===== src/rtl/mem_bus_arbiter_if.sv =====
// Bus bundle between the MMU, the secondary DMA master and the memory controller.
// The arbiter uses the slave view; the driving side (MMU/DMA/memory model) uses master.
interface mem_bus_arbiter_if;
  logic        cpu_req;
  logic        cpu_lock;
  logic [31:0] cpu_addr;
  logic [31:0] cpu_wdata;
  logic        cpu_we;
  logic [31:0] cpu_rdata;
  logic        cpu_stall;
  logic        dma_req;
  logic [31:0] dma_addr;
  logic [31:0] dma_wdata;
  logic        dma_we;
  logic [31:0] dma_rdata;
  logic        dma_ack;
  logic [31:0] mem_addr;
  logic [31:0] mem_wdata;
  logic        mem_we;
  logic [31:0] mem_rdata;
  logic        mem_busy;
  logic        owner;

  modport slave (
    input  cpu_req, cpu_lock, cpu_addr, cpu_wdata, cpu_we,
    input  dma_req, dma_addr, dma_wdata, dma_we,
    input  mem_rdata, mem_busy,
    output cpu_rdata, cpu_stall, dma_rdata, dma_ack,
    output mem_addr, mem_wdata, mem_we, owner
  );

  modport master (
    output cpu_req, cpu_lock, cpu_addr, cpu_wdata, cpu_we,
    output dma_req, dma_addr, dma_wdata, dma_we,
    output mem_rdata, mem_busy,
    input  cpu_rdata, cpu_stall, dma_rdata, dma_ack,
    input  mem_addr, mem_wdata, mem_we, owner
  );
endinterface


===== src/rtl/mem_bus_arbiter.sv =====
// Shares one memory controller between the CPU (combinational pass-through) and a
// DMA master that gets single-transaction grants with bounded starvation.
//
// state   | meaning
// CPU_OWN | CPU drives memory; DMA waits for an idle slot or the run limit
// DMA_OWN | one DMA transaction in flight; CPU stalled until memory is free
module mem_bus_arbiter #(
  parameter int MAX_CPU_RUN = 8,
  parameter int CNT_W       = 4
) (
  input  logic                clk,
  input  logic                rst,
  mem_bus_arbiter_if.slave    bus
);

  typedef enum logic {CPU_OWN = 1'b0, DMA_OWN = 1'b1} state_t;

  localparam logic [CNT_W-1:0] RUN_LAST = CNT_W'(MAX_CPU_RUN - 1);
  localparam logic [CNT_W-1:0] RUN_MAX  = CNT_W'(MAX_CPU_RUN);

  state_t             r_state;
  logic [CNT_W-1:0]   r_run_cnt;
  logic               r_dma_ack;
  logic [31:0]        r_dma_rdata;

  state_t             w_next_state;
  logic [CNT_W-1:0]   w_run_cnt_nxt;
  logic               w_dma_done;
  logic               w_switch;
  logic               w_cpu_done;
  logic               w_cpu_stall;
  logic [31:0]        w_mem_addr;
  logic [31:0]        w_mem_wdata;
  logic               w_mem_we;

  assign w_cpu_done = bus.cpu_req & ~bus.mem_busy;

  always_ff @(posedge clk) begin
    if (rst) begin
      r_state     <= CPU_OWN;
      r_run_cnt   <= '0;
      r_dma_ack   <= 1'b0;
      r_dma_rdata <= '0;
    end else begin
      r_state   <= w_next_state;
      r_run_cnt <= w_run_cnt_nxt;
      r_dma_ack <= w_dma_done;
      if (w_dma_done) r_dma_rdata <= bus.mem_rdata;
    end
  end

  always_comb begin
    w_next_state  = r_state;
    w_run_cnt_nxt = r_run_cnt;
    w_dma_done    = 1'b0;
    w_switch      = 1'b0;
    w_cpu_stall   = 1'b0;
    w_mem_addr    = bus.cpu_addr;
    w_mem_wdata   = bus.cpu_wdata;
    w_mem_we      = bus.cpu_we & bus.cpu_req;
    case (r_state)
      CPU_OWN: begin
        w_cpu_stall = bus.cpu_req & bus.mem_busy;
        // A held request is ignored during the ack cycle so the CPU always gets a slot.
        w_switch = bus.dma_req && !r_dma_ack && !bus.mem_busy && !bus.cpu_lock &&
                   (!bus.cpu_req || (w_cpu_done && (r_run_cnt >= RUN_LAST)));
        if (!bus.dma_req) begin
          w_run_cnt_nxt = '0;
        end else if (w_switch) begin
          w_next_state  = DMA_OWN;
          w_run_cnt_nxt = '0;
        end else if (w_cpu_done && (r_run_cnt != RUN_MAX)) begin
          w_run_cnt_nxt = r_run_cnt + 1'b1;
        end
      end
      DMA_OWN: begin
        w_cpu_stall = bus.cpu_req;
        w_mem_addr  = bus.dma_addr;
        w_mem_wdata = bus.dma_wdata;
        w_mem_we    = bus.dma_we;
        if (!bus.dma_req) w_run_cnt_nxt = '0;
        if (!bus.mem_busy) begin
          w_dma_done   = 1'b1;
          w_next_state = CPU_OWN;
        end
      end
    endcase
  end

  assign bus.owner     = (r_state == DMA_OWN);
  assign bus.cpu_stall = w_cpu_stall;
  assign bus.cpu_rdata = bus.mem_rdata;
  assign bus.dma_rdata = r_dma_rdata;
  assign bus.dma_ack   = r_dma_ack;
  assign bus.mem_addr  = w_mem_addr;
  assign bus.mem_wdata = w_mem_wdata;
  assign bus.mem_we    = w_mem_we;

endmodule


===== src/flat_wrapper.sv =====
// flat-port wrapper written by rule: the top's interface ports become plain ports
module mem_bus_arbiter_flat 
#(
  parameter int MAX_CPU_RUN = 8,
  parameter int CNT_W       = 4
)
  (clk, rst, bus_cpu_req, bus_cpu_lock, bus_cpu_addr, bus_cpu_wdata, bus_cpu_we, bus_dma_req, bus_dma_addr, bus_dma_wdata, bus_dma_we, bus_mem_rdata, bus_mem_busy, bus_cpu_rdata, bus_cpu_stall, bus_dma_rdata, bus_dma_ack, bus_mem_addr, bus_mem_wdata, bus_mem_we, bus_owner);
  mem_bus_arbiter_if bus_i ();
  input  logic clk;
  input  logic rst;
  input wire logic [$bits(bus_i.cpu_req)-1:0] bus_cpu_req;
  input wire logic [$bits(bus_i.cpu_lock)-1:0] bus_cpu_lock;
  input wire logic [$bits(bus_i.cpu_addr)-1:0] bus_cpu_addr;
  input wire logic [$bits(bus_i.cpu_wdata)-1:0] bus_cpu_wdata;
  input wire logic [$bits(bus_i.cpu_we)-1:0] bus_cpu_we;
  input wire logic [$bits(bus_i.dma_req)-1:0] bus_dma_req;
  input wire logic [$bits(bus_i.dma_addr)-1:0] bus_dma_addr;
  input wire logic [$bits(bus_i.dma_wdata)-1:0] bus_dma_wdata;
  input wire logic [$bits(bus_i.dma_we)-1:0] bus_dma_we;
  input wire logic [$bits(bus_i.mem_rdata)-1:0] bus_mem_rdata;
  input wire logic [$bits(bus_i.mem_busy)-1:0] bus_mem_busy;
  output wire logic [$bits(bus_i.cpu_rdata)-1:0] bus_cpu_rdata;
  output wire logic [$bits(bus_i.cpu_stall)-1:0] bus_cpu_stall;
  output wire logic [$bits(bus_i.dma_rdata)-1:0] bus_dma_rdata;
  output wire logic [$bits(bus_i.dma_ack)-1:0] bus_dma_ack;
  output wire logic [$bits(bus_i.mem_addr)-1:0] bus_mem_addr;
  output wire logic [$bits(bus_i.mem_wdata)-1:0] bus_mem_wdata;
  output wire logic [$bits(bus_i.mem_we)-1:0] bus_mem_we;
  output wire logic [$bits(bus_i.owner)-1:0] bus_owner;
  assign bus_i.cpu_req = bus_cpu_req;
  assign bus_i.cpu_lock = bus_cpu_lock;
  assign bus_i.cpu_addr = bus_cpu_addr;
  assign bus_i.cpu_wdata = bus_cpu_wdata;
  assign bus_i.cpu_we = bus_cpu_we;
  assign bus_i.dma_req = bus_dma_req;
  assign bus_i.dma_addr = bus_dma_addr;
  assign bus_i.dma_wdata = bus_dma_wdata;
  assign bus_i.dma_we = bus_dma_we;
  assign bus_i.mem_rdata = bus_mem_rdata;
  assign bus_i.mem_busy = bus_mem_busy;
  assign bus_cpu_rdata = bus_i.cpu_rdata;
  assign bus_cpu_stall = bus_i.cpu_stall;
  assign bus_dma_rdata = bus_i.dma_rdata;
  assign bus_dma_ack = bus_i.dma_ack;
  assign bus_mem_addr = bus_i.mem_addr;
  assign bus_mem_wdata = bus_i.mem_wdata;
  assign bus_mem_we = bus_i.mem_we;
  assign bus_owner = bus_i.owner;
  mem_bus_arbiter #(.MAX_CPU_RUN(MAX_CPU_RUN), .CNT_W(CNT_W)) u_core (.clk(clk), .rst(rst), .bus(bus_i));
endmodule

===== config.mk =====
export PLATFORM = asap7
export DESIGN_NAME = mem_bus_arbiter_flat
export DESIGN_NICKNAME = d
export VERILOG_FILES = /design/src/rtl/mem_bus_arbiter_if.sv /design/src/rtl/mem_bus_arbiter.sv /design/src/flat_wrapper.sv
export SDC_FILE = /design/constraint.sdc
export NUM_CORES = 1
export LEC_CHECK = 0
export BUFFER_PORTS_ARGS = -buffer_cell BUFx2_ASAP7_75t_R
export CORE_ASPECT_RATIO = 1.75
export CORE_UTILIZATION = 34
export CORNER = WC
export CTS_CLUSTER_DIAMETER = 40
export CTS_CLUSTER_SIZE = 10
export DETAILED_ROUTE_END_ITERATION = 6
export GPL_TIMING_DRIVEN = 0
export PLACE_DENSITY = 0.79
export SYNTH_ARGS = -nofsm -noshare
export SYNTH_HDL_FRONTEND = slang
export SYNTH_SLANG_ARGS = --single-unit
export TNS_END_PERCENT = 100

===== constraint.sdc =====
# times in ps, capacitances in fF
create_clock -name clk -period 410 [get_ports clk]
set_input_delay 123 -clock clk [delete_from_list [all_inputs] [get_ports clk]]
set_output_delay 123 -clock clk [all_outputs]
set_load 2 [all_outputs]

==> impl_metrics.py, run 1 <==
metrics = {
    "run_status": {
        "result_of_the_run": "finished with violations",
        "violations": "negative setup slack",
    },
    "power": {
        "worst_ir_drop_vdd_uv": 1219,
        "power.switching_mw": 0.06823,
        "share_seq_of_total_power_pct": 37.9,
        "powerDensity_nw_per_um2": 3627,
        "switching_share_pct": 29.00,
        "p_int_mw": 0.1662,
        "p_leak_nw": 874.6,
        "clkPwrFrac_pct": 21.6,
        "p_comb_share_pct": 40.5,
    },
    "synthesis": {
        "synth_cell_type_count": 21,
        "syn_avg_cell_area_um2": 0.1092,
        "yosysSeqAreaShare_pct": 30.84,
        "netlist_area_um2": 35.93,
        "synth-seq-cells": 38,
        "postSynthNetCount": 497,
        "synth_cells": 329,
        "yosysWarningCount": 1,
    },
    "hold_path": {
        "min-delay-start": "bus_mem_rdata[23]",
        "hold_path_class": "primary input to register",
    },
    "clock_network": {
        "cts_tree": "built",
        "cts_root_buf": "BUFx4",
        "clkTransAtPathRegs_ps": 37,
        "total_clock_buffers_created_by_cts": 5,
        "clock_sinks": 38,
        "cts.htree.levels": 2,
        "cts_max_path_buffers": 2,
        "clkLatencyLatePin_ps": 81,
        "postCtsHoldBufs": 0,
    },
    "drt": {
        "m4_routed_wirelength_um": 246,
        "drt_iter0_markers": 85,
        "drt_wl_total_mm": 1.403,
        "routed_vias_inst": 5.572,
        "m2_length_um": 449,
        "num_vias": 4168,
        "detail-route-antenna-nets": 0,
        "m3RoutedLength_um": 605,
        "firstDrtPassIters": 4,
        "top_layer": "M5",
        "post_drt_wl_per_cell_um": 1.876,
        "drcViolationCount": 0,
    },
    "finish": {
        "nFillCells": 602,
        "post-route-cell-area_um2": 64.87,
        "finalNetCount": 815,
        "drive_above_1_share_pct": 70.06,
        "utilization_pct": 62.22,
        "syn2layout_area_growth_pct": 80.56,
        "commonest_cells_after_routing_fill_and_taps_aside": "310 x BUFx2, 65 x AO21x1, 59 x AND2x2",
        "ant_diodes": 0,
        "most_common_cell_after_layout_fill_and_taps_aside": "BUFx2",
    },
    "die": {
        "die_w_um": 9.770,
        "num_io_pins": 300,
        "start_util_pct": 34.46,
        "floorplan.die.height_um": 15.60,
        "total_die_area_um2": 152.4,
        "core_region_area_um2": 104.2,
        "placement_rows": 50,
    },
    "critical_path": {
        "critPathLaunch": "u_core.bus.owner",
        "path_max_fanout": 10,
        "critPathRequiredTime_ps": 287,
        "cp_endpoint_kind": "output port",
        "timing.rr.start": "u_core.bus.owner",
        "startpoint_type": "register",
        "path_class": "register to output port",
        "cp.arrival_ps": 373,
    },
    "sta": {
        "clock_skew_ps": 4.605,
        "layout_min_cycle_time_ps": 495.5,
        "hold_violations": 0,
        "post-route-worst-setup-slack_ps": -85.52,
        "setup_violations": 67,
        "fin_setup_tns_ps": -5209,
        "worstMarginPinSlew_ps": 99.04,
        "slew_violations": 0,
        "period_utilisation_layout_pct": 120.9,
        "max_clock_freq_ghz": 2.018,
        "timing.slew.headroom_pct": 69.05,
        "rsz0062_at_grt": "yes",
    },
    "global_routing": {
        "grt_overflow": 0,
        "via_count_of_the_first_global_routing_pass": 4296,
        "grtUsageTotal_pct": 10.81,
        "global_route_wire_length_before_repair_mm": 2.117,
        "grt_start_max_net_pins": 14,
    },
    "placed_design": {
        "gp_congestion": 0.5759,
        "dp_hpwl_mm": 1.220,
        "detailed_place.area_um2": 60.65,
        "number_of_port_buffers": 299,
        "pre_cts_slack_ps": -60.16,
    },
    "job": {
        "cap_violations": 0,
    },
}
-- synth_stat cells --
cell type,count,area [um2]
AND4x1,2,0.2041
OA33x2,1,0.1458
INVx1,38,1.662
AO21x1,65,5.686
AO221x1,1,0.1458
OR3x1,2,0.1750
AO22x1,32,4.199
NOR2x1,4,0.3499
NAND2x1,4,0.3499
AND3x1,4,0.3499
BUFx2,52,3.791
OR4x2,1,0.1166
BUFx6f,1,0.1458
DFFHQNx1,38,11.08
OAI21x1,2,0.2333
AOI21x1,1,0.1166
OA21x2,6,0.6124
OA211x2,2,0.2333
AND2x2,68,5.949
OR4x1,2,0.2041
INVx2,3,0.1750
-- state kept, by name, indices dropped and copies added (netlist names) --
| register | flops |
|---|---|
| u_core.bus.owner | 1 |
| u_core.r_run_cnt | 4 |
| u_core.bus.dma_rdata | 32 |
| u_core.bus.dma_ack | 1 |
-- logic make-up after synthesis --
kind of cell           Yosys count  share of synthesized area [%]
AOI/OAI and AO/OA              110                          31.66
buffers and inverters           94                          16.07
DFF                             38                          30.84
and+or+nand+nor                 87                          21.43
-- metal layers --
metal | global-route usage (%) | up-vias
M6 | 0 | 0
M5 | 4.992 | 0
M4 | 7.375 | 106
M2 | 19.57 | 2001
M3 | 21.27 | 368
M7 | 0 | -
M1 | - | 1693
-- power by group through the flow --
stage	Sequential, mW	Combinational (mW)	Clock, mW
floorplan	0.0927	0.0440	0
global placement	0.0928	0.0870	0
detailed placement	0.0929	0.0878	0
CTS	0.0892	0.0950	0.0517
global route	0.0892	0.0989	0.0543
finish	0.0892	0.0952	0.0509
-- path summary, 6_finish.rpt --
kind	cells past startpoint	slack (ps)	endpoint
worst max-delay path	5	-86	bus_mem_wdata[24]
worst min-delay path	2	72	u_core.bus.dma_rdata[23]
worst min register to register	2	95	u_core.bus.dma_rdata[1]
worst max register to register	7	17	u_core.r_run_cnt[2]
-- through the flow --
stage	hold WS [ps]	instances	power [mW]
2_1_floorplan	106.1	329	0.1367
5_1_grt	65.93	748	0.2425
3_5_place_dp	95.51	728	0.1806
3_3_place_gp	94.77	728	0.1798
6_report	72.31	748	0.2353
4_1_cts	69.87	745	0.2359
-- timing repair --
item / 4_1_cts / 5_1_grt
setup buffers: 7 / 2
setup endpoints to repair: 67 / 70
resized for setup: 83 / 9
pin swaps: 9 / 0
gates cloned: 2 / 1
-- layout make-up --
type	instances	area, um2	area share [%]
buffer	53	5.132	7.912
clock inverter	3	0.2479	0.3821
tap	100	2.916	4.495
inverter	41	1.852	2.855
multi-input combinational	197	19.60	30.21
timing repair buffer	311	23.53	36.28
sequential	38	11.08	17.08
clock buffer	5	0.5103	0.7867
-- worst max-delay path: stages (launching register included) --
cell      delay, ps
DFFHQNx1        107
BUFx6f           48
BUFx6f           33
AND2x2           32
AO21x1           35
BUFx2            35
Power figures use the tool's default switching activity.
==> inputs of run 2 (changes only) <==
CORE_MARGIN = 2.5   (was default)
clock period = 400 ps   (was 410 ps; I/O delays follow)
==> run 2 against run 1 <==
Compared with the run above:
- the flow still finishes with violations (negative setup slack)
- core utilization is 1.4 points higher
- clock skew fell by 0.57 ps
- clock power decreased by 1%
- critical path depth unchanged
- count of clock-buffer cells in the layout increased by 1
- register-to-register slack lost 3 ps
- final area rose by 0.16%
- critical endpoint is now bus_mem_addr[28]
- largest cell class unchanged
==> impl_metrics.py, run 2 (synthesized netlist as in run 1, its figures left out) <==
metrics = {
    "die": {
        "placement_rows": 49,
        "start_util_pct": 35.16,
        "core_region_area_um2": 102.2,
        "die_w_um": 12.77,
        "total_die_area_um2": 237.5,
        "floorplan.die.height_um": 18.60,
        "num_io_pins": 300,
    },
    "power": {
        "power.total_mw": 0.2423,
        "share_seq_of_total_power_pct": 37.8,
        "powerDensity_nw_per_um2": 3729,
        "power.switching_mw": 0.06847,
        "p_leak_nw": 873.4,
        "switching_share_pct": 28.26,
        "p_comb_share_pct": 41.4,
        "clkPwrFrac_pct": 20.8,
        "worst_ir_drop_vdd_uv": 1186,
        "p_int_mw": 0.1729,
    },
    "sta": {
        "slew_violations": 0,
        "worstMarginPinSlew_ps": 99.69,
        "period_utilisation_layout_pct": 121.9,
        "max_clock_freq_ghz": 2.050,
        "post-route-worst-setup-slack_ps": -87.78,
        "setup_violations": 67,
        "hold_violations": 0,
        "clock_skew_ps": 4.031,
        "layout_min_cycle_time_ps": 487.8,
        "timing.slew.headroom_pct": 68.85,
        "rsz0062_at_grt": "yes",
        "hold_ws_ps": 71.66,
    },
    "placed_design": {
        "dp_hpwl_mm": 1.701,
        "gp_congestion": 0.5434,
        "number_of_port_buffers": 299,
        "dp.cells": 726,
    },
    "global_routing": {
        "global_route_wire_length_before_repair_mm": 2.632,
        "grtUsageTotal_pct": 9.022,
        "grt_overflow": 0,
        "grt_start_max_net_pins": 12,
        "via_count_of_the_first_global_routing_pass": 4283,
    },
    "critical_path": {
        "path_max_fanout": 10,
        "path_class": "register to output port",
        "startpoint_type": "register",
        "critPathRequiredTime_ps": 280,
        "cp.arrival_ps": 368,
        "cp_endpoint_kind": "output port",
    },
    "drt": {
        "routed_vias_inst": 5.832,
        "drt_iter0_markers": 24,
        "post_drt_wl_per_cell_um": 2.542,
        "m4_routed_wirelength_um": 521,
        "m3RoutedLength_um": 659,
        "firstDrtPassIters": 3,
        "drt_wl_total_mm": 1.889,
        "num_vias": 4333,
        "drcViolationCount": 0,
        "detail-route-antenna-nets": 0,
        "m2_length_um": 558,
    },
    "clock_network": {
        "postCtsHoldBufs": 0,
        "clock_sinks": 38,
        "cts_max_path_buffers": 2,
        "total_clock_buffers_created_by_cts": 5,
        "clkTransAtPathRegs_ps": 34,
        "cts.htree.levels": 2,
        "cts_tree": "built",
        "clkLatencyLatePin_ps": 79,
        "cts_root_buf": "BUFx4",
    },
    "run_status": {
        "result_of_the_run": "finished with violations",
        "violations": "negative setup slack",
    },
    "finish": {
        "ant_diodes": 0,
        "drive_above_1_share_pct": 69.92,
        "commonest_cells_after_routing_fill_and_taps_aside": "301 x BUFx2, 65 x AO21x1, 54 x AND2x2",
        "max_ffs_per_register": 32,
        "post_layout_nonfiller_instances": 743,
        "finalNetCount": 813,
        "most_common_cell_after_layout_fill_and_taps_aside": "BUFx2",
        "syn2layout_area_growth_pct": 80.84,
        "nFillCells": 529,
    },
    "hold_path": {
        "hold_path_class": "primary input to register",
    },
    "job": {
        "cap_violations": 0,
    },
}
run 2: cell types whose count changed in the layout (fill, tap and decap cells not counted):
| cell | delta |
|---|---|
| AND2x4 | +5 |
| BUFx2 | -9 |
| INVx3 | -1 |
| INVx5 | -1 |
| AND2x2 | -5 |
| BUFx3 | +9 |
| BUFx6f | +1 |
| BUFx4f | -2 |
run 2: area by class of cell:
type / instances / area (um2) / area share (%)
buffer: 52 / 4.957 / 7.630
clock buffer: 6 / 0.6269 / 0.9650
clock inverter: 1 / 0.07290 / 0.1122
inverter: 41 / 1.852 / 2.850
multi-input combinational: 197 / 19.89 / 30.61
sequential: 38 / 11.08 / 17.06
tap: 98 / 2.858 / 4.399
timing repair buffer: 310 / 23.63 / 36.38
run 2: per-layer routing:
metal | share of wire (%) | track usage, % | vias to the layer above
M7 | 0 | 0 | -
M6 | 0 | 0 | 0
M5 | 7.9 | 4.500 | 0
M4 | 28 | 12.12 | 76
M3 | 35 | 14.25 | 451
M2 | 30 | 14.79 | 2118
M1 | - | - | 1688
run 2: worst max-delay path, stage by stage (launching register included):
cell	delay, ps
DFFHQNx1	106
BUFx6f	48
BUFx6f	33
AND2x2	31
AO21x1	32
BUFx2	35
run 2: timing repair:
item                       CTS  global route
pin swaps                    4            10
setup buffers                6             3
gates cloned                 1             1
setup endpoints to repair   67            70
gates resized for setup     63            35
run 2: final timing paths:
path	from	to	slack, ps	depth (start not counted)
setup / recovery	u_core.bus.owner	bus_mem_addr[28]	-88	5
hold / removal	bus_mem_rdata[23]	u_core.bus.dma_rdata[23]	72	2
hold reg to reg	u_core.bus.dma_rdata[6]	u_core.bus.dma_rdata[6]	96	2
setup reg to reg	u_core.bus.owner	u_core.r_run_cnt[2]	14	7
run 2: power by group through the flow:
stage          sequential [mW]  clock, mW  combinational [mW]
3_3_place_gp            0.0952          0              0.0910
2_1_floorplan           0.0950          0              0.0452
4_1_cts                 0.0916     0.0509              0.0972
5_1_grt                 0.0916     0.0535               0.105
3_5_place_dp            0.0952          0              0.0919
6_report                0.0916     0.0504               0.100
run 2: stage by stage:
stage	TNS, ps	util [%]	instance area, um2	setup slack (ps)
floorplan	0	-	35.97	3.496
global placement	-2523	59.34	60.62	-51.72
detailed placement	-2774	59.34	60.62	-56.25
CTS	-5796	62.11	63.45	-92.12
global route	-6376	63.59	64.97	-102.8
finish	-5418	63.59	64.97	-87.78
==> inputs of run 3 (changes only) <==
REMOVE_ABC_BUFFERS = 1   (was default)
==> run 3 against run 2 <==
Compared with the run above:
- the flow still finishes with violations (negative setup slack)
- clock skew rose by 0.11 ps
- critical endpoint is now bus_mem_addr[14]
- wire length fell by 4.5%
- fmax rose by 0.78%
- sequential share of layout area rose by 0.35 points
- non-clock buffer count fell by 39
- cell count fell by 4.7%
- clock power rose by 4%
- sequential power barely moved
- worst hold slack improved by 0.76 ps
==> impl_metrics.py, run 3 (synthesized netlist as in run 1, its figures left out) <==
metrics = {
    "sta": {
        "slew_violations": 0,
        "hold_violations": 0,
        "rsz0062_at_grt": "yes",
        "hold_ws_ps": 72.41,
        "max_clock_freq_ghz": 2.066,
        "timing.slew.headroom_pct": 55.97,
        "setup_violations": 71,
        "post-route-worst-setup-slack_ps": -84.01,
        "clock_skew_ps": 4.138,
        "layout_min_cycle_time_ps": 484.0,
        "period_utilisation_layout_pct": 121.0,
        "worstMarginPinSlew_ps": 140.9,
    },
    "global_routing": {
        "global_route_wire_length_before_repair_mm": 2.521,
        "grt_start_max_net_pins": 34,
        "grtUsageTotal_pct": 8.638,
        "grt_overflow": 0,
        "via_count_of_the_first_global_routing_pass": 4123,
    },
    "clock_network": {
        "clock_sinks": 38,
        "total_clock_buffers_created_by_cts": 5,
        "cts_root_buf": "BUFx4",
        "cts_tree": "built",
        "clkLatencyLatePin_ps": 79,
        "cts_max_path_buffers": 2,
        "clkTransAtPathRegs_ps": 33,
        "cts.htree.levels": 2,
    },
    "hold_path": {
        "min-delay-start": "bus_mem_rdata[8]",
        "hold_worst_path_end": "u_core.bus.dma_rdata[8]",
        "hold_path_depth": 2,
        "hold_path_class": "primary input to register",
    },
    "finish": {
        "commonest_cells_after_routing_fill_and_taps_aside": "247 x BUFx2, 65 x AO21x1, 60 x BUFx3",
        "most_common_cell_after_layout_fill_and_taps_aside": "BUFx2",
        "finalNetCount": 777,
        "syn2layout_area_growth_pct": 77.48,
        "max_ffs_per_register": 32,
        "drive_above_1_share_pct": 68.85,
        "ant_diodes": 0,
        "post_layout_nonfiller_instances": 708,
        "utilization_pct": 62.41,
    },
    "critical_path": {
        "timing.rr.end": "u_core.r_run_cnt[2]",
        "critPathRequiredTime_ps": 280,
        "cp.buffers_inverters": 3,
        "crit_chain": "BUFx6f, BUFx12f, AND2x2, AO21x1, BUFx3",
        "critical_path.max_stage_delay_ps": 103,
        "cp.arrival_ps": 364,
        "path_class": "register to output port",
        "timing.rr.start": "u_core.bus.owner",
        "startpoint_type": "register",
        "crit_slowest_cell": "DFFHQNx2",
        "path_max_fanout": 24,
        "cp_endpoint_kind": "output port",
        "worst_path_dominant_cell_family": "buffers and inverters",
        "worstRegToRegCells": 8,
        "worst-r2r-setup-slack_ps": -24,
    },
    "drt": {
        "drcViolationCount": 0,
        "num_vias": 4100,
        "routed_vias_inst": 5.791,
        "drt_wl_total_mm": 1.804,
        "firstDrtPassIters": 3,
        "post_drt_wl_per_cell_um": 2.548,
        "drt_iter0_markers": 50,
        "detail-route-antenna-nets": 0,
    },
    "die": {
        "total_die_area_um2": 237.5,
        "core_region_area_um2": 102.2,
        "start_util_pct": 35.16,
        "placement_rows": 49,
        "floorplan.die.height_um": 18.60,
        "num_io_pins": 300,
        "die_w_um": 12.77,
    },
    "power": {
        "powerDensity_nw_per_um2": 3800,
        "worst_ir_drop_vdd_uv": 1423,
        "p_leak_nw": 905.9,
    },
    "placed_design": {
        "pre_cts_slack_ps": -110.8,
        "dp_hpwl_mm": 1.534,
        "gp_congestion": 0.5692,
        "dp.cells": 676,
        "number_of_port_buffers": 299,
    },
    "run_status": {
        "violations": "negative setup slack",
        "result_of_the_run": "finished with violations",
    },
    "job": {
        "cap_violations": 0,
    },
}
## run 3: power by group
group	switching [mW]	total, mW	internal (mW)
Combinational	0.0385	0.0984	0.0591
Sequential	0.000947	0.0916	0.0906
Clock	0.0273	0.0523	0.0250
## run 3: layer usage
metal / GRT usage (%) / wire [um]
M7: 0 / 0
M6: 0 / 0
M5: 6.128 / 236
M4: 8.578 / 363
M3: 14.98 / 690
M2: 13.65 / 514
## run 3: worst max-delay path by stage
stage                startpoint                       end  slack [ps]  depth (start not counted)
2_1_floorplan  u_core.bus.owner   u_core.bus.dma_rdata[0]        -494                          3
3_3_place_gp   u_core.bus.owner   u_core.bus.dma_rdata[4]        -668                          3
3_5_place_dp   u_core.bus.owner  u_core.bus.dma_rdata[19]        -111                          3
4_1_cts        u_core.bus.owner         bus_mem_wdata[24]         -85                          5
5_1_grt        u_core.bus.owner          bus_mem_addr[14]         -96                          5
6_report       u_core.bus.owner          bus_mem_addr[14]         -84                          5
## run 3: area by class of cell
class | count | area (um2)
flip-flops and latches | 38 | 11.10
multi-input cells | 197 | 19.79
inverters | 41 | 1.983
well taps | 98 | 2.858
fillers | 558 | 38.40
repair buffers | 323 | 26.91
clock buffers | 8 | 0.7727
repair inverters | 3 | 0.3499
## run 3: through the flow
| stage | cell area (um2) | total power, mW | setup TNS (ps) |
|---|---|---|---|
| after floorplan | 31.99 | 0.1322 | -47478 |
| after global placement | 56.64 | 0.1801 | -65655 |
| after detailed placement | 57.47 | 0.1816 | -7673 |
| after CTS | 62.17 | 0.2402 | -5250 |
| after global routing | 63.76 | 0.2503 | -6079 |
| final | 63.76 | 0.2423 | -5262 |
## run 3: timing repair
action                     CTS  global route
setup endpoints to repair  100            71
cloned                       8             1
gates resized for setup     83            38
setup buffers               10             7
hold buffers                 0             0
pin swaps                    4             9
## run 3: worst register-to-register path: cells and delay by family, from the launching register on
kind / cells / stage delay (ps)
buffers and inverters: 4 / 130
and+or+nand+nor: 1 / 21
DFF: 1 / 103
AOI/OAI and AO/OA: 3 / 150
